This run uses the IHP SG13G2 PDK with a modified .lib file. The gates' delay, capacitance and power values were changed, so the results differ from those of the original IHP SG13G2. The other PDK files (.lef, .gds, wire RC) are unchanged.

### config.mk
export PLATFORM = ihp-sg13g2
export DESIGN_NAME = alu_result_stage_flat
export DESIGN_NICKNAME = d
export VERILOG_FILES = /design/src/rtl/alu_result_stage_if.sv /design/src/rtl/alu_result_stage.sv /design/src/flat_wrapper.sv
export SDC_FILE = /design/constraint.sdc
export NUM_CORES = 1
export LEC_CHECK = 0
export BUFFER_PORTS_ARGS = -buffer_cell sg13g2_buf_2
export CAP_MARGIN = 20
export CORE_MARGIN = 24
export CORE_UTILIZATION = 45
export DETAILED_ROUTE_END_ITERATION = 16
export LIB_FILES = /design/modified/sg13g2_stdcell_typ_1p20V_25C.lib
export MAX_ROUTING_LAYER = Metal4
export PLACE_DENSITY = 0.73
export SLEW_MARGIN = 20
export SYNTH_ARGS = -nofsm -noshare
export SYNTH_HDL_FRONTEND = slang
export SYNTH_SLANG_ARGS = --single-unit
### constraint.sdc
create_clock -name clk -period 2.2 [get_ports clk]
set_input_delay 0.22 -clock clk [delete_from_list [all_inputs] [get_ports clk]]
set_output_delay 0.22 -clock clk [all_outputs]
set_load 0.01 [all_outputs]
### src/rtl/alu_result_stage_if.sv
// alu_result_stage_if: groups the handshake, ALU result inputs, bus read
// enables and register outputs of alu_result_stage.
//   master : control unit / ALU side (drives start, alu_sel, c_hi/c_lo, enables)
//   slave  : alu_result_stage (drives busy, done, Z/HI/LO, bus_data, flags)
interface alu_result_stage_if;
    logic        start;
    logic [3:0]  alu_sel;
    logic [31:0] c_hi;
    logic [31:0] c_lo;
    logic        zlo_out;
    logic        zhi_out;
    logic        hi_out;
    logic        lo_out;
    logic        busy;
    logic        done;
    logic [31:0] z_hi;
    logic [31:0] z_lo;
    logic [31:0] hi_reg;
    logic [31:0] lo_reg;
    logic [31:0] bus_data;
    logic [1:0]  status_flags;

    modport master (
        output start, alu_sel, c_hi, c_lo, zlo_out, zhi_out, hi_out, lo_out,
        input  busy, done, z_hi, z_lo, hi_reg, lo_reg, bus_data, status_flags
    );

    modport slave (
        input  start, alu_sel, c_hi, c_lo, zlo_out, zhi_out, hi_out, lo_out,
        output busy, done, z_hi, z_lo, hi_reg, lo_reg, bus_data, status_flags
    );
endinterface

### src/rtl/alu_result_stage.sv
// alu_result_stage: retires one ALU operation at a time. On start (in IDLE)
// the op code is latched and a per-op settle window counted down; at the end
// of the window c_hi/c_lo are captured into Z (and HI/LO for mul/div), then
// done pulses for one cycle.
// Ports:
//   clk  - rising-edge clock
//   clr  - asynchronous active-high reset
//   io   - alu_result_stage_if.slave: start/alu_sel/c_hi/c_lo/read enables in,
//          busy/done/z_hi/z_lo/hi_reg/lo_reg/bus_data/status_flags out
// Optional feature: define ALU_STATUS_FLAGS_EN to enable the {negative, zero}
// status flags; otherwise status_flags is tied to 2'b00.
module alu_result_stage #(
    parameter int MUL_CYCLES   = 4,
    parameter int DIV_CYCLES   = 8,
    parameter int BASIC_CYCLES = 1
) (
    input logic              clk,
    input logic              clr,
    alu_result_stage_if.slave io
);

    localparam int MUL_N   = (MUL_CYCLES   < 1) ? 1 : MUL_CYCLES;
    localparam int DIV_N   = (DIV_CYCLES   < 1) ? 1 : DIV_CYCLES;
    localparam int BASIC_N = (BASIC_CYCLES < 1) ? 1 : BASIC_CYCLES;
    localparam int MAX_MD  = (MUL_N > DIV_N) ? MUL_N : DIV_N;
    localparam int MAX_N   = (MAX_MD > BASIC_N) ? MAX_MD : BASIC_N;
    // Counter holds N-1, so clog2(MAX_N) bits suffice.
    localparam int CNT_W   = (MAX_N > 1) ? $clog2(MAX_N) : 1;

    localparam logic [3:0] OP_MUL = 4'd5;
    localparam logic [3:0] OP_DIV = 4'd6;

    typedef enum logic [1:0] {S_IDLE, S_WAIT, S_DONE} state_t;

    state_t            state_q, state_d;
    logic [CNT_W-1:0]  cnt_q, cnt_d;
    logic [3:0]        op_q, op_d;
    logic              busy_q, busy_d;
    logic              done_q, done_d;
    logic [31:0]       z_hi_q, z_hi_d;
    logic [31:0]       z_lo_q, z_lo_d;
    logic [31:0]       hi_q, hi_d;
    logic [31:0]       lo_q, lo_d;
    logic              capture;

    function automatic logic [CNT_W-1:0] load_for(input logic [3:0] sel);
        case (sel)
            OP_MUL:  load_for = CNT_W'(MUL_N - 1);
            OP_DIV:  load_for = CNT_W'(DIV_N - 1);
            default: load_for = CNT_W'(BASIC_N - 1);
        endcase
    endfunction

    always_comb begin
        state_d = state_q;
        cnt_d   = cnt_q;
        op_d    = op_q;
        z_hi_d  = z_hi_q;
        z_lo_d  = z_lo_q;
        hi_d    = hi_q;
        lo_d    = lo_q;
        capture = 1'b0;

        case (state_q)
            S_IDLE: begin
                if (io.start) begin
                    op_d    = io.alu_sel;
                    cnt_d   = load_for(io.alu_sel);
                    state_d = S_WAIT;
                end
            end
            S_WAIT: begin
                if (cnt_q != '0) begin
                    cnt_d = cnt_q - CNT_W'(1);
                end else begin
                    capture = 1'b1;
                    state_d = S_DONE;
                end
            end
            S_DONE:  state_d = S_IDLE;
            default: state_d = S_IDLE;
        endcase

        if (capture) begin
            if (op_q < 4'd3) begin
                z_hi_d = '0;
                z_lo_d = '0;
            end else begin
                z_hi_d = io.c_hi;
                z_lo_d = io.c_lo;
            end
            if (op_q == OP_MUL || op_q == OP_DIV) begin
                hi_d = io.c_hi;
                lo_d = io.c_lo;
            end
        end

        // busy/done are registered: derive them from the next state.
        busy_d = (state_d != S_IDLE);
        done_d = (state_d == S_DONE);
    end

    always_ff @(posedge clk or posedge clr) begin
        if (clr) begin
            state_q <= S_IDLE;
            cnt_q   <= '0;
            op_q    <= '0;
            busy_q  <= 1'b0;
            done_q  <= 1'b0;
            z_hi_q  <= '0;
            z_lo_q  <= '0;
            hi_q    <= '0;
            lo_q    <= '0;
        end else begin
            state_q <= state_d;
            cnt_q   <= cnt_d;
            op_q    <= op_d;
            busy_q  <= busy_d;
            done_q  <= done_d;
            z_hi_q  <= z_hi_d;
            z_lo_q  <= z_lo_d;
            hi_q    <= hi_d;
            lo_q    <= lo_d;
        end
    end

`ifdef ALU_STATUS_FLAGS_EN
    logic [1:0] flags_q, flags_d;

    // Reserved ops retire a forced zero, so their flags describe that zero.
    always_comb begin
        flags_d = flags_q;
        if (capture) begin
            if (op_q < 4'd3) begin
                flags_d = 2'b01;
            end else if (op_q == OP_MUL || op_q == OP_DIV) begin
                flags_d = {io.c_hi[31], ({io.c_hi, io.c_lo} == 64'd0)};
            end else begin
                flags_d = {io.c_lo[31], (io.c_lo == 32'd0)};
            end
        end
    end

    always_ff @(posedge clk or posedge clr) begin
        if (clr) flags_q <= '0;
        else     flags_q <= flags_d;
    end

    assign io.status_flags = flags_q;
`else
    assign io.status_flags = '0;
`endif

    assign io.busy   = busy_q;
    assign io.done   = done_q;
    assign io.z_hi   = z_hi_q;
    assign io.z_lo   = z_lo_q;
    assign io.hi_reg = hi_q;
    assign io.lo_reg = lo_q;

    always_comb begin
        if (io.zlo_out)     io.bus_data = z_lo_q;
        else if (io.zhi_out) io.bus_data = z_hi_q;
        else if (io.hi_out)  io.bus_data = hi_q;
        else if (io.lo_out)  io.bus_data = lo_q;
        else                 io.bus_data = '0;
    end

endmodule

### src/flat_wrapper.sv
// flat-port wrapper written by rule: the top's interface ports become plain ports
module alu_result_stage_flat 
#(
    parameter int MUL_CYCLES   = 4,
    parameter int DIV_CYCLES   = 8,
    parameter int BASIC_CYCLES = 1
)
  (clk, clr, io_start, io_alu_sel, io_c_hi, io_c_lo, io_zlo_out, io_zhi_out, io_hi_out, io_lo_out, io_busy, io_done, io_z_hi, io_z_lo, io_hi_reg, io_lo_reg, io_bus_data, io_status_flags);
  alu_result_stage_if io_i ();
  input logic clk;
  input logic clr;
  input wire logic [$bits(io_i.start)-1:0] io_start;
  input wire logic [$bits(io_i.alu_sel)-1:0] io_alu_sel;
  input wire logic [$bits(io_i.c_hi)-1:0] io_c_hi;
  input wire logic [$bits(io_i.c_lo)-1:0] io_c_lo;
  input wire logic [$bits(io_i.zlo_out)-1:0] io_zlo_out;
  input wire logic [$bits(io_i.zhi_out)-1:0] io_zhi_out;
  input wire logic [$bits(io_i.hi_out)-1:0] io_hi_out;
  input wire logic [$bits(io_i.lo_out)-1:0] io_lo_out;
  output wire logic [$bits(io_i.busy)-1:0] io_busy;
  output wire logic [$bits(io_i.done)-1:0] io_done;
  output wire logic [$bits(io_i.z_hi)-1:0] io_z_hi;
  output wire logic [$bits(io_i.z_lo)-1:0] io_z_lo;
  output wire logic [$bits(io_i.hi_reg)-1:0] io_hi_reg;
  output wire logic [$bits(io_i.lo_reg)-1:0] io_lo_reg;
  output wire logic [$bits(io_i.bus_data)-1:0] io_bus_data;
  output wire logic [$bits(io_i.status_flags)-1:0] io_status_flags;
  assign io_i.start = io_start;
  assign io_i.alu_sel = io_alu_sel;
  assign io_i.c_hi = io_c_hi;
  assign io_i.c_lo = io_c_lo;
  assign io_i.zlo_out = io_zlo_out;
  assign io_i.zhi_out = io_zhi_out;
  assign io_i.hi_out = io_hi_out;
  assign io_i.lo_out = io_lo_out;
  assign io_busy = io_i.busy;
  assign io_done = io_i.done;
  assign io_z_hi = io_i.z_hi;
  assign io_z_lo = io_i.z_lo;
  assign io_hi_reg = io_i.hi_reg;
  assign io_lo_reg = io_i.lo_reg;
  assign io_bus_data = io_i.bus_data;
  assign io_status_flags = io_i.status_flags;
  alu_result_stage #(.MUL_CYCLES(MUL_CYCLES), .DIV_CYCLES(DIV_CYCLES), .BASIC_CYCLES(BASIC_CYCLES)) u_core (.clk(clk), .clr(clr), .io(io_i));
endmodule
### ihp-sg13g2_excerpts/config.mk
# Excerpt of ihp-sg13g2/config.mk
# The design's config.mk overrides what is set with ?=.
export DONT_USE_CELLS += \
sg13g2_lgcp_1 \
sg13g2_sighold \
sg13g2_slgcp_1 \
sg13g2_dfrbp_2
export CORE_MARGIN ?= 17.5
export PLACE_DENSITY ?= 0.65
export MIN_ROUTING_LAYER    ?= Metal2
export MAX_ROUTING_LAYER    ?= Metal5
### ihp-sg13g2_excerpts/tech.lef
# Excerpt of ihp-sg13g2/lef/sg13g2_tech.lef
LAYER Metal1
  TYPE ROUTING ;
  DIRECTION HORIZONTAL ;
  PITCH 0.42 ;
  WIDTH 0.16 ;
END Metal1
LAYER Metal2
  TYPE ROUTING ;
  DIRECTION VERTICAL ;
  PITCH 0.48 ;
  WIDTH 0.20 ;
END Metal2
LAYER Metal3
  TYPE ROUTING ;
  DIRECTION HORIZONTAL ;
  PITCH 0.42 ;
  WIDTH 0.20 ;
END Metal3
LAYER Metal4
  TYPE ROUTING ;
  DIRECTION VERTICAL ;
  PITCH 0.48 ;
  WIDTH 0.20 ;
END Metal4
LAYER Metal5
  TYPE ROUTING ;
  DIRECTION HORIZONTAL ;
  PITCH 0.42 ;
  WIDTH 0.20 ;
END Metal5
# Excerpt of ihp-sg13g2/lef/sg13g2_stdcell.lef
SITE CoreSite
  CLASS CORE ;
  SIZE 0.48 BY 3.78 ;
END CoreSite
### ihp-sg13g2_excerpts/setRC.tcl
# Excerpt of ihp-sg13g2/setRC.tcl
# kohm/um and pF/um, for estimates until the routed wires are extracted.
set_layer_rc -layer Metal2 -resistance 2.53519E-03 -capacitance 1.69121E-04
set_layer_rc -layer Metal3 -resistance 1.54329E-03 -capacitance 1.82832E-04
set_layer_rc -layer Metal4 -resistance 6.31424E-04 -capacitance 1.66454E-04
set_layer_rc -layer Metal5 -resistance 6.84051E-04 -capacitance 8.57431E-05
set_wire_rc -signal -resistance 2.07259E-03 -capacitance 1.73072E-04
set_wire_rc -clock -resistance 2.48603E-03 -capacitance 1.44812E-04
### ihp-sg13g2_excerpts/modified/cells.lib
/* modified .lib: these are not the original PDK's values */
/* Excerpt of the modified library that the flow read. It holds, for a selection of cell families,
   the type with the most total area after synthesis (run 1). Some cells of the worst setup path
   after layout (run 1) are included. Delay tables are given for some arcs of that path, cut to the
   rows and columns near its slews and loads. Of an arc's conditions, only those that set its delay
   on the path are kept. Further tables are examples, with their first few index points only. Other
   cells, attributes and tables are omitted. */
/* /design/modified/sg13g2_stdcell_typ_1p20V_25C.lib (modified) */
library (sg13g2_stdcell_typ_1p20V_25C) {
  delay_model : table_lookup;
  capacitive_load_unit (1,pf);
  leakage_power_unit : "1pW";
  time_unit : "1ns";
  voltage_unit : "1V";
  nom_voltage : 1.2;
  power_lut_template (POWER_7x7ds1) {
    variable_1 : input_transition_time;
    variable_2 : total_output_net_capacitance;
  }
  lu_table_template (TIMING_DELAY_7x7ds1) {
    variable_1 : input_net_transition;
    variable_2 : total_output_net_capacitance;
  }
  power_lut_template (passive_POWER_7x1ds1) {
    variable_1 : input_transition_time;
  }
  cell (sg13g2_a21oi_1) {
    area : 9.072;
    pin (Y) {
      direction : "output";
      function : "!((A1*A2)+B1)";
      max_capacitance : 0.3;
      timing () {
        related_pin : "B1";
        timing_sense : negative_unate;
        timing_type : combinational;
        when : "(A1 * !A2)";
        cell_rise (TIMING_DELAY_7x7ds1) {
          index_1 ("0.0186, 0.0966");
          index_2 ("0.001, 0.0234");
          values ( \
            "0.0216834, 0.0871622", \
            "0.0350224, 0.104428" \
          );
        }
      }
    }
    pin (A1) {
      direction : "input";
      capacitance : 0.00298378;
    }
    pin (A2) {
      direction : "input";
      capacitance : 0.003019;
    }
    pin (B1) {
      direction : "input";
      capacitance : 0.00284951;
    }
  }
  cell (sg13g2_a221oi_1) {
    area : 14.5152;
    cell_leakage_power : 82.0851;
    pin (Y) {
      direction : "output";
      function : "!((A1*A2)+(B1*B2)+C1)";
      max_capacitance : 0.3;
    }
    pin (A1) {
      direction : "input";
      capacitance : 0.00293688;
    }
    pin (A2) {
      direction : "input";
      capacitance : 0.00297245;
    }
    pin (B1) {
      direction : "input";
      capacitance : 0.00289528;
    }
    pin (B2) {
      direction : "input";
      capacitance : 0.00299038;
    }
    pin (C1) {
      direction : "input";
      capacitance : 0.00282734;
    }
  }
  cell (sg13g2_buf_1) {
    area : 7.2576;
    cell_leakage_power : 57.3648;
    pin (X) {
      direction : "output";
      function : "A";
      max_capacitance : 0.3;
      timing () {
        related_pin : "A";
        timing_sense : positive_unate;
        timing_type : combinational;
        cell_rise (TIMING_DELAY_7x7ds1) {
          index_1 ("0.0966, 0.174, 0.3294");
          index_2 ("0.0234, 0.039, 0.0648");
          values ( \
            "0.13729, 0.177445, 0.243515", \
            "0.157117, 0.197196, 0.263377", \
            "0.186488, 0.226491, 0.292373" \
          );
        }
      }
    }
    pin (A) {
      direction : "input";
      capacitance : 0.00203705;
    }
  }
  cell (sg13g2_buf_2) {
    area : 9.072;
    pin (X) {
      direction : "output";
      function : "A";
      max_capacitance : 0.6;
      timing () {
        related_pin : "A";
        timing_sense : positive_unate;
        timing_type : combinational;
        cell_rise (TIMING_DELAY_7x7ds1) {
          index_1 ("0.0186, 0.0966, 0.174");
          index_2 ("0.001, 0.0468, 0.078");
          values ( \
            "0.0515828, 0.116106, 0.15637", \
            "0.0860277, 0.151545, 0.191765", \
            "0.108314, 0.175195, 0.215476" \
          );
        }
      }
    }
    pin (A) {
      direction : "input";
      capacitance : 0.00235733;
    }
  }
  cell (sg13g2_dfrbpq_1) {
    area : 48.9888;
    cell_leakage_power : 239.943;
    pin (Q) {
      direction : "output";
      function : "IQ";
      max_capacitance : 0.3;
      timing () {
        related_pin : "CLK";
        timing_sense : non_unate;
        timing_type : rising_edge;
        cell_rise (TIMING_DELAY_7x7ds1) {
          index_1 ("0.0186, 0.0966, 0.174");
          index_2 ("0.001, 0.0234, 0.039");
          values ( \
            "0.121923, 0.172814, 0.2066", \
            "0.151229, 0.202568, 0.236445", \
            "0.171251, 0.222495, 0.256363" \
          );
        }
      }
    }
    pin (CLK) {
      direction : "input";
      capacitance : 0.00282507;
      internal_power () {
        rise_power (passive_POWER_7x1ds1) {
          index_1 ("0.0186, 0.0966, 0.174");
          values ( \
            "0.0159074, 0.0153511, 0.0153891" \
          );
        }
      }
    }
    pin (D) {
      direction : "input";
      capacitance : 0.00144801;
    }
    pin (RESET_B) {
      direction : "input";
      capacitance : 0.00518839;
    }
    ff (IQ,IQN) {
      clear : "RESET_B'";
      clocked_on : "CLK";
      next_state : "D";
    }
  }
  cell (sg13g2_inv_1) {
    area : 5.4432;
    cell_leakage_power : 44.1022;
    pin (Y) {
      direction : "output";
      function : "!(A)";
      max_capacitance : 0.3;
      timing () {
        related_pin : "A";
        timing_sense : negative_unate;
        timing_type : combinational;
        cell_rise (TIMING_DELAY_7x7ds1) {
          index_1 ("0.0186, 0.0966");
          index_2 ("0.001, 0.0234, 0.039");
          values ( \
            "0.0166574, 0.0687665, 0.103791", \
            "0.0322651, 0.103177, 0.139597" \
          );
        }
      }
    }
    pin (A) {
      direction : "input";
      capacitance : 0.00252336;
    }
  }
  cell (sg13g2_mux2_1) {
    area : 18.144;
    cell_leakage_power : 86.2186;
    pin (X) {
      direction : "output";
      function : "(!S*A0)+(S*A1)";
      max_capacitance : 0.3;
      timing () {
        related_pin : "A0";
        timing_sense : positive_unate;
        timing_type : combinational;
        cell_rise (TIMING_DELAY_7x7ds1) {
          index_1 ("0.0186, 0.0966");
          index_2 ("0.001, 0.0234");
          values ( \
            "0.049768, 0.0942547", \
            "0.0721395, 0.116836" \
          );
        }
      }
      internal_power () {
        related_pin : "S";
        rise_power (POWER_7x7ds1) {
          index_1 ("0.0186, 0.0966");
          index_2 ("0.001, 0.0234, 0.039");
          values ( \
            "0.0105291, 0.0109705, 0.0110024", \
            "0.0104231, 0.0108422, 0.01091" \
          );
        }
      }
    }
    pin (A0) {
      direction : "input";
      capacitance : 0.00261372;
    }
    pin (A1) {
      direction : "input";
      capacitance : 0.00271153;
    }
    pin (S) {
      direction : "input";
      capacitance : 0.00474729;
    }
  }
  cell (sg13g2_nand3_1) {
    area : 9.072;
    cell_leakage_power : 44.4642;
    pin (Y) {
      direction : "output";
      function : "!(A*B*C)";
      max_capacitance : 0.3;
      timing () {
        related_pin : "A";
        timing_sense : negative_unate;
        timing_type : combinational;
        cell_rise (TIMING_DELAY_7x7ds1) {
          index_1 ("0.0186, 0.0966, 0.174");
          index_2 ("0.001, 0.0234, 0.039");
          values ( \
            "0.0148588, 0.0518446, 0.0769231", \
            "0.0285906, 0.0767734, 0.102658", \
            "0.0354046, 0.0965833, 0.125451" \
          );
        }
      }
    }
    pin (A) {
      direction : "input";
      capacitance : 0.00279338;
    }
    pin (B) {
      direction : "input";
      capacitance : 0.00291921;
    }
    pin (C) {
      direction : "input";
      capacitance : 0.00288979;
    }
  }
  cell (sg13g2_nor2b_1) {
    area : 9.072;
    cell_leakage_power : 87.2729;
    pin (Y) {
      direction : "output";
      function : "!(A+!B_N)";
      max_capacitance : 0.3;
      timing () {
        related_pin : "A";
        timing_sense : negative_unate;
        timing_type : combinational;
        cell_rise (TIMING_DELAY_7x7ds1) {
          index_1 ("0.0186, 0.0966");
          index_2 ("0.001, 0.0234, 0.039");
          values ( \
            "0.0218996, 0.104215, 0.160119", \
            "0.0361175, 0.126083, 0.182059" \
          );
        }
      }
    }
    pin (A) {
      direction : "input";
      capacitance : 0.00283578;
    }
    pin (B_N) {
      direction : "input";
      capacitance : 0.00219795;
    }
  }
  cell (sg13g2_o21ai_1) {
    area : 9.072;
    cell_leakage_power : 89.9144;
    pin (Y) {
      direction : "output";
      function : "!((A1+A2)*B1)";
      max_capacitance : 0.3;
      timing () {
        related_pin : "A1";
        timing_sense : negative_unate;
        timing_type : combinational;
        cell_rise (TIMING_DELAY_7x7ds1) {
          index_1 ("0.0186, 0.0966");
          index_2 ("0.001, 0.0234, 0.039");
          values ( \
            "0.0474575, 0.158775, 0.234999", \
            "0.0676973, 0.181783, 0.258207" \
          );
        }
      }
      internal_power () {
        related_pin : "B1";
        rise_power (POWER_7x7ds1) {
          index_1 ("0.0186, 0.0966, 0.174");
          index_2 ("0.001, 0.0234");
          values ( \
            "0.0022785, 0.00296946", \
            "0.00207216, 0.00265191", \
            "0.00227165, 0.00245729" \
          );
        }
      }
    }
    pin (A1) {
      direction : "input";
      capacitance : 0.00262981;
    }
    pin (A2) {
      direction : "input";
      capacitance : 0.00260567;
    }
    pin (B1) {
      direction : "input";
      capacitance : 0.00250351;
    }
  }
  cell (sg13g2_or2_1) {
    area : 9.072;
    cell_leakage_power : 76.9797;
    pin (X) {
      direction : "output";
      function : "(A+B)";
      max_capacitance : 0.3;
      timing () {
        related_pin : "A";
        timing_sense : positive_unate;
        timing_type : combinational;
        cell_rise (TIMING_DELAY_7x7ds1) {
          index_1 ("0.0186, 0.0966, 0.174");
          index_2 ("0.001, 0.0234, 0.039");
          values ( \
            "0.0276197, 0.0599471, 0.0812293", \
            "0.0458299, 0.0784137, 0.0997219", \
            "0.0575735, 0.0905834, 0.111871" \
          );
        }
      }
    }
    pin (A) {
      direction : "input";
      capacitance : 0.00175281;
    }
    pin (B) {
      direction : "input";
      capacitance : 0.00163096;
    }
  }
  cell (sg13g2_tielo) {
    area : 7.2576;
    cell_leakage_power : 26.6101;
    pin (L_LO) {
      direction : "output";
      function : "0";
    }
  }
  cell (sg13g2_xor2_1) {
    area : 14.5152;
    cell_leakage_power : 103.498;
    pin (X) {
      direction : "output";
      function : "(A^B)";
      max_capacitance : 0.3;
      timing () {
        related_pin : "A";
        timing_sense : non_unate;
        timing_type : combinational;
        cell_rise (TIMING_DELAY_7x7ds1) {
          index_1 ("0.0186, 0.0966, 0.174");
          index_2 ("0.001, 0.0234");
          values ( \
            "0.0528536, 0.1716", \
            "0.0786056, 0.20139", \
            "0.094365, 0.226467" \
          );
        }
      }
    }
    pin (A) {
      direction : "input";
      capacitance : 0.00459622;
    }
    pin (B) {
      direction : "input";
      capacitance : 0.00410849;
    }
  }
}
The following results are with the modified .lib, not the original.
### Use of the excerpt's cells after synthesis (run 1)

Instances and area
* dfrbpq_1: count 138, area 6760.5 um^2
* mux2_1: count 100, area 1814.4 um^2
* o21ai_1: count 68, area 616.9 um^2
* nand3_1: count 66, area 598.8 um^2
* a221oi_1: count 33, area 479.0 um^2
* inv_1: count 70, area 381.0 um^2
* a21oi_1: count 35, area 317.5 um^2
* buf_1: count 29, area 210.5 um^2
* buf_2: count 14, area 127.0 um^2
* nor2b_1: count 4, area 36.3 um^2
* xor2_1: count 2, area 29.0 um^2
* or2_1: count 2, area 18.1 um^2
* tielo: count 1, area 7.3 um^2
* types not in the excerpt (8): count 18, area 223.2 um^2
* total: count 580, area 11619.4 um^2

### Worst setup path after layout (run 1), arc by arc

Extracted parasitics: loads include the wires, and delays are computed at the effective capacitance, not at the whole load.

* path type: input to output
* input arrival: 0.2200 ns

Arcs
* buf_2: pins A -> X, edges fall -> fall, wire delay to the input 0.0001 ns, input transition 0.0001 ns, output load 0.0266 pF, cell delay 0.0796 ns, arrival at the output 0.2996 ns
* nor2b_1: pins A -> Y, edges fall -> rise, wire delay to the input 0.0002 ns, input transition 0.0479 ns, output load 0.0229 pF, cell delay 0.1103 ns, arrival at the output 0.4101 ns
* buf_1: pins A -> X, edges rise -> rise, wire delay to the input 0.0002 ns, input transition 0.1252 ns, output load 0.0589 pF, cell delay 0.2347 ns, arrival at the output 0.6450 ns
* buf_1: pins A -> X, edges rise -> rise, wire delay to the input 0.0011 ns, input transition 0.2247 ns, output load 0.0492 pF, cell delay 0.2316 ns, arrival at the output 0.8777 ns
* a221oi_1: pins B1 -> Y, edges rise -> fall, wire delay to the input 0.0021 ns, input transition 0.1892 ns, output load 0.0059 pF, cell delay 0.0624 ns, arrival at the output 0.9422 ns
* a21oi_1: pins B1 -> Y, edges fall -> rise, wire delay to the input 0.0001 ns, input transition 0.0513 ns, output load 0.0078 pF, cell delay 0.0478 ns, arrival at the output 0.9900 ns
* mux2_1: pins A0 -> X, edges rise -> rise, wire delay to the input 0.0001 ns, input transition 0.0466 ns, output load 0.0043 pF, cell delay 0.0644 ns, arrival at the output 1.0546 ns
* buf_2: pins A -> X, edges rise -> rise, wire delay to the input 0.0000 ns, input transition 0.0240 ns, output load 0.0150 pF, cell delay 0.0736 ns, arrival at the output 1.1282 ns

* arrival: 1.1285 ns
* data required time: 1.9800 ns
* slack: 0.8515 ns

The following results are with the modified .lib, not the original.
==> results of run 1 <==
==> repair_timing <==
action,4_1_cts,5_1_grt
setup endpoints to repair,0,0
endpoints found under the hold margin,0,2
hold buffers,0,2
==> cells in the final DEF, fill, tap and decap left out, types with 2 or more instances in the layout <==
master,Yosys,routed
a21o_1,3,3
a21oi_1,35,35
a221oi_1,33,33
buf_1,29,84
buf_16,0,16
buf_2,14,239
buf_4,7,10
buf_8,0,33
dfrbpq_1,138,138
dlygate4sd3_1,0,2
inv_1,70,69
mux2_1,100,100
nand2_1,2,2
nand3_1,66,66
nand4_1,2,2
nor2b_1,4,4
o21ai_1,68,68
or2_1,2,2
tielo,1,2
xor2_1,2,2
==> per-stage QoR <==
step           setup WS, ps  power (mW)  hold slack (ps)
2_1_floorplan           862        9.64              211
3_3_place_gp            890        11.3              205
3_5_place_dp            861        11.4              226
4_1_cts                 856        14.8             4.13
5_1_grt                 773        15.3             1.96
6_report                852        14.8             27.5
==> final cells by class <==
class                           instances  area [µm²]
Clock buffer                           59        1650
Multi-Input combinational cell        321        4030
Tie cell                                2        14.5
Fill cell                            1213        9200
Sequential cell                       138        6760
Timing Repair Buffer                  325        2810
Inverter                               70         383
==> per-layer routing <==
metal   vias up  GRT usage, %  share of wire [%]
Metal5        -             -                  0
Metal4        0        0.0717                2.5
Metal3      115          16.3                 49
Metal2     2626          21.7                 49
Metal1     2834             -                  -
==> cell families after synthesis <==
kind of cell,Yosys count,synth area share (%)
AO/OA/AOI/OAI,139,12.5
XOR/XNOR,2,0.250
buffers and inverters,120,7.06
flip-flops,138,58.2
multiplexers,100,15.6
other,1,0.0625
AND/OR/NAND/NOR,80,6.34
==> power breakdown <==
part           switching [mW]  total [mW]  internal (mW)
clock network           0.875        3.42           2.54
logic                    1.68        3.51           1.83
registers               0.586        7.86           7.27
==> worst max-delay path, delay by kind of cell <==
| kind | cells | cell delay [ps] |
|---|---|---|
| compound gates | 2 | 110 |
| mux | 1 | 60 |
| buf+inv | 4 | 610 |
| simple gates | 1 | 110 |
==> final timing paths <==
check / from / to / slack (ps) / cells past startpoint
max: io_hi_out / io_bus_data[26] / 850 / 8
min: io_c_lo[15] / u_core.io.z_lo[15]$_DFFE_PP0P_ / 30 / 3
max reg2reg: u_core.io.done$_DFF_PP0_ / u_core.io.z_lo[6]$_DFFE_PP0P_ / 910 / 9
min reg2reg: u_core.io.done$_DFF_PP0_ / u_core.io.busy$_DFF_PP0_ / 220 / 1
max in group asynchronous: clr / u_core.io.z_lo[2]$_DFFE_PP0P_ / 1480 / 5
min in group asynchronous: clr / u_core.io.z_lo[17]$_DFFE_PP0P_ / 100 / 2
==> results.md, run 1 <==
- Status: complete, but fails checks
- Failing checks: fanout limit
- Core ar.: ~25,000 µm²
- Largest net degree at the start of global routing: 17
- Setup Buffers After CTS: 0
- Global-route wire length before repair: roughly 45 mm
- Chip width: about 210 µm
- Num Clock Sinks: approximately 140
- Maximum vdd ir drop: a little under 7000 µV
- Post-route clock period utilization: 61.3%
- Arrival @ worst endpoint: between 1000 and 1500 ps
- Final Hold Fails: 0
- Worst Path Required: roughly 2000 ps
- Critical Path Sink Type: primary output
- MaxCap Viol Count: 0
- Most frequent cell after synthesis: dfrbpq_1
- H-Tree Depth: 5
- Final Critical Period: around 1300 ps
- N_taps: 0
- Post-route cell area: 15,600 µm²
- Register area share after synthesis: 58.2%
- Final Instance Count excl. Fillers: just over 900
- Skew-Pair Late Insertion Delay: about 320 ps
- Setup violators final: 0
- Post-route ant nets: 0
- I/O pin count: roughly 240
- Synth top area share: 58.2%
- Starting density of the core: approximately 47%
- Share of cells above drive strength 1: ~33%
- CP cell instances: buf_2 > nor2b_1 > buf_1 > buf_1 > a221oi_1 > a21oi_1 > mux2_1 > buf_2
- Core Rows: 41
- Rel. slew slack: 89.1%
- Post-CTS sizing: 0
- CP max FO: 8
- WS Path Type: in2out
- Cell taking the most area after synthesis: dfrbpq_1
- Cell area after synthesis: between 10,000 and 15,000 µm²
- N_diodes: 0
- Mapped Cells: 580
- Antenna violations before repair: 0
- Grt ovf: 0
- DR DRC count: 0
- Fmax: ~0.74 GHz
- Vias in the first global route: ~6,000
- Die area: about 44,000 µm²
- Unrepaired setup endpoints after global routing: no
- CP max stage delay: 230 ps
- Violation count after the first detailed-route iteration: 345
- Max clock buf depth: 3
- Post-Syn Area per Cell: ~20 µm²
- Chip height: between 200 and 250 µm
- Final nets: a little under 1,000
- Vias/cell: between 6 and 7
- DR WL/cell: between 30 and 40 µm
- Max Slew Vio Count: 0
- Clock Pin Slew Worst Setup and Hold Paths: about 20 ps
- Clock skew: between 4 and 5 ps
- Max-fanout violation count: 1
- Top cells by count, synth: dfrbpq_1, mux2_1, inv_1
- WL Metal4: approximately 800 µm
- Total track usage: about an eighth
- Routability cong.: just over 0.7
- Tightest Hold Check Type: in2reg
- Post-DP HPWL: about 25 mm
- Routed wire length: 31.2 mm
- Power Dens Cells: roughly 940 nW/µm²
- Critical Path Start Type: input port
- Top post-synthesis cells by area: dfrbpq_1, mux2_1, o21ai_1, nand3_1, a221oi_1
- CTS tree: built
- Core Util, Final: between 60% and 70%
- Critical-path cell with the highest stage delay: buf_1
- Post-DP Area: around 14,000 µm²
- Dominant synthesized flop cell: dfrbpq_1
- WL Metal2: roughly 15 mm
- Routed vias: approximately 5,600
- # port buffers: 236
- Register bit total from synthesis: roughly 140
- Worst-Margin Slew: approximately 270 ps
- Distinct cells, synth: 21
- Inst Count DP: between 800 and 900
- Area delta synth->final: 34.7%
- CTS root buf: buf_8
- Synth warn: 1
- Num CTS Buffers: 49
- Drt pass-1 iters: 4
- Setup TNS: 0 ps
- Metal3 Wirelength: roughly 15 mm
- Static leakage: 333 nW
Note: power is estimated with default switching activity, not from simulation.
==> run 2, diff against run 1 <==
--- a/config.mk
+++ b/config.mk
@@ -12,7 +12,7 @@
 export DETAILED_ROUTE_END_ITERATION = 16
 export LIB_FILES = /design/modified/sg13g2_stdcell_typ_1p20V_25C.lib
 export MAX_ROUTING_LAYER = Metal4
-export PLACE_DENSITY = 0.73
+export PLACE_DENSITY = 0.7
 export SLEW_MARGIN = 20
 export SYNTH_ARGS = -nofsm -noshare
 export SYNTH_HDL_FRONTEND = slang
==> constraint.sdc (replaced) <==
create_clock -name clk -period 1.4 [get_ports clk]
set_input_delay 0.14 -clock clk [delete_from_list [all_inputs] [get_ports clk]]
set_output_delay 0.14 -clock clk [all_outputs]
set_load 0.01 [all_outputs]
The following results are with the modified .lib, not the original.
==> run 2 against run 1 <==
Against the previous run:
- largest power group unchanged
- cell count increased by 8.9%
- critical path type unchanged
- critical path depth decreased by 1
- non-clock buffer count increased by 81
- the run still ends with fanout limit unresolved
- clock power increased by 58%
==> results.md, run 2 (synthesis gave the netlist of run 1 again) <==
- Status: complete, but fails checks (unchanged)
- Failing checks: fanout limit (unchanged)
- Worst Path Required: 1260 ps (was 1980 ps)
- CTS root buf: buf_8 (unchanged)
- MaxCap Viol Count: 0 (unchanged)
- Starting density of the core: 46.8% (unchanged)
- Grt ovf: 0 (unchanged)
- Psw: 5.05 mW (was 3.14 mW)
- I/O pin count: 239 (unchanged)
- CP Launch Point: io_hi_out (unchanged)
- Tightest Hold Check Type: in2async (was in2reg)
- Antenna violations before repair: 0 (unchanged)
- Setup violators final: 0 (unchanged)
- Final Hold Fails: 0 (unchanged)
- H-Tree Depth: 5 (unchanged)
- WS Path Type: in2out (unchanged)
- Skew-Pair Late Insertion Delay: 320 ps (about the same)
- Core ar.: 24,800 µm² (unchanged)
- Worst-Margin Slew: 403 ps (was 274 ps)
- CP max FO: 8 (unchanged)
- Static leakage: 315 nW (was 333 nW)
- Vias/cell: 5.97 (was 6.09)
- RR Startpoint: u_core.io.done$_DFF_PP0_ (unchanged)
- Critical Path Sink Type: primary output (unchanged)
- Max-fanout violation count: 1 (unchanged)
- Global-route wire length before repair: 48.1 mm (was 45.3 mm)
- Unrepaired setup endpoints after global routing: no (unchanged)
- Max Slew Vio Count: 0 (unchanged)
- Power Dens Cells: 1390 nW/µm² (was 945 nW/µm²)
- Num Clock Sinks: 138 (unchanged)
- Vias in the first global route: 6,441 (was 5,980)
- Rel. slew slack: 83.9% (was 89.1%)
- Setup TNS: 0 ps (unchanged)
- Chip height: 209 µm (unchanged)
- Comb pwr share: 24.5% (was 23.7%)
- WL Metal2: 16.7 mm (was 15.1 mm)
- DR DRC count: 0 (unchanged)
- Routability cong.: 0.735 (was 0.725)
- Area delta synth->final: 45.3% (was 34.7%)
- CTS tree: built (unchanged)
- Switching share of total power: 21.5% (was 21.2%)
- Clk pwr share: 23.0% (was 23.1%)
- # port buffers: 236 (unchanged)
- Post-route ant nets: 0 (unchanged)
- Die area: 43,600 µm² (unchanged)
- Maximum vdd ir drop: 12,100 µV (was 6920 µV)
- Routed wire length: 32.7 mm (was 31.2 mm)
- N_taps: 0 (unchanged)
- Metal3 Wirelength: 15.1 mm (was 15.3 mm)
- Chip width: 209 µm (unchanged)
- Top Layer Used: Metal4 (unchanged)
- Violation count after the first detailed-route iteration: 363 (was 345)
- Final nets: 1,063 (was 982)
- Total Power: 23.5 mW (was 14.8 mW)
- Reg power frac: 52.6% (was 53.2%)
- Post-route clock period utilization: 78.8%
- Arrival @ worst endpoint: 960 ps (was 1130 ps)
- Most frequent cells in the layout: buf_2, dfrbpq_1, mux2_1, buf_1 (was buf_2, dfrbpq_1, mux2_1, buf_1, inv_1)
- Total track usage: 13.7% (was 13.0%)
- Largest net degree at the start of global routing: 17 (unchanged)
- Commonest non-fill, non-tap cell in the layout: buf_2 (unchanged)
- Fmax: roughly 0.9 GHz
- Max clock buf depth: 3 (unchanged)
- Post-DP HPWL: 25.2 mm (was 25.1 mm)
- Routed vias: 5,945 (was 5,575)
- Drt pass-1 iters: 5 (was 4)
- Critical Path Start Type: input port (unchanged)
- Cell-internal power: 18.4 mW (was 11.6 mW)
- Share of cells above drive strength 1: 30.7% (was 32.9%)
- DR WL/cell: 32.8 µm (was 34.1 µm)
- Clock skew: 5.70 ps (was 4.94 ps)
- Final Critical Period: ~1100 ps
- WL Metal4: 861 µm (was 779 µm)
- Num CTS Buffers: 49 (unchanged)
- Fillers: 1,091 (was 1,213)
- Core Rows: 41 (unchanged)
- Clock Pin Slew Worst Setup and Hold Paths: 20 ps (about the same)
- N_diodes: 0 (unchanged)
[run 2: area by class of cell]
class                           count  area, µm²  share of cell area, %
Timing Repair Buffer              406       4040                   24.0
Sequential cell                   138       6760                   40.0
Clock buffer                       59       1650                   9.77
Tie cell                            2       14.5                 0.0860
Inverter                           70        383                   2.27
Multi-Input combinational cell    321       4030                   23.9
[run 2: routing by layer]
layer / up-vias / track usage, %
Metal3: 159 / 16.0
Metal5: - / -
Metal1: 2999 / -
Metal2: 2787 / 24.2
Metal4: 0 / 0.195
[run 2: worst max-delay path, stage by stage]
cell      delay, ps
buf_2            80
nor2b_1         310
buf_2           190
a221oi_1         50
a21oi_1          40
mux2_1           70
buf_2            80
[run 2: power by group through the flow]
stage          Combinational (mW)  Clock, mW  Sequential (mW)
2_1_floorplan                2.71          0             12.4
3_3_place_gp                 5.48          0             12.3
3_5_place_dp                 5.61          0             12.4
4_1_cts                      5.77       5.42             12.3
5_1_grt                      6.25       5.62             12.5
6_report                     5.75       5.39             12.4
[run 2: final timing paths]
kind | to | slack [ps] | cells after the start
max | io_bus_data[14] | 300 | 7
min | u_core.io.lo_reg[25]$_DFFE_PP0P_ | 180 | 3
max reg2reg | u_core.io.z_hi[5]$_DFFE_PP0P_ | 310 | 7
min reg2reg | u_core.io.busy$_DFF_PP0_ | 220 | 1
max in group asynchronous | u_core.io.lo_reg[27]$_DFFE_PP0P_ | 890 | 4
min in group clk | u_core.io.busy$_DFF_PP0_ | 220 | 1
[run 2: stage by stage]
step	hold slack (ps)	cells	setup WS, ps	instance area (µm²)	utilization (%)
6_report	184	996	297	16900	67.9
5_1_grt	192	996	216	16900	67.9
4_1_cts	188	996	301	16900	67.9
3_5_place_dp	215	868	312	14100	56.8
3_3_place_gp	217	868	333	14100	56.8
2_1_floorplan	203	581	142	11600	-
[run 2: what timing repair did]
item	CTS	global route
hold buffers	69	0
hold endpoints to repair	134	0
setup buffers	0	0
resized for setup	0	0
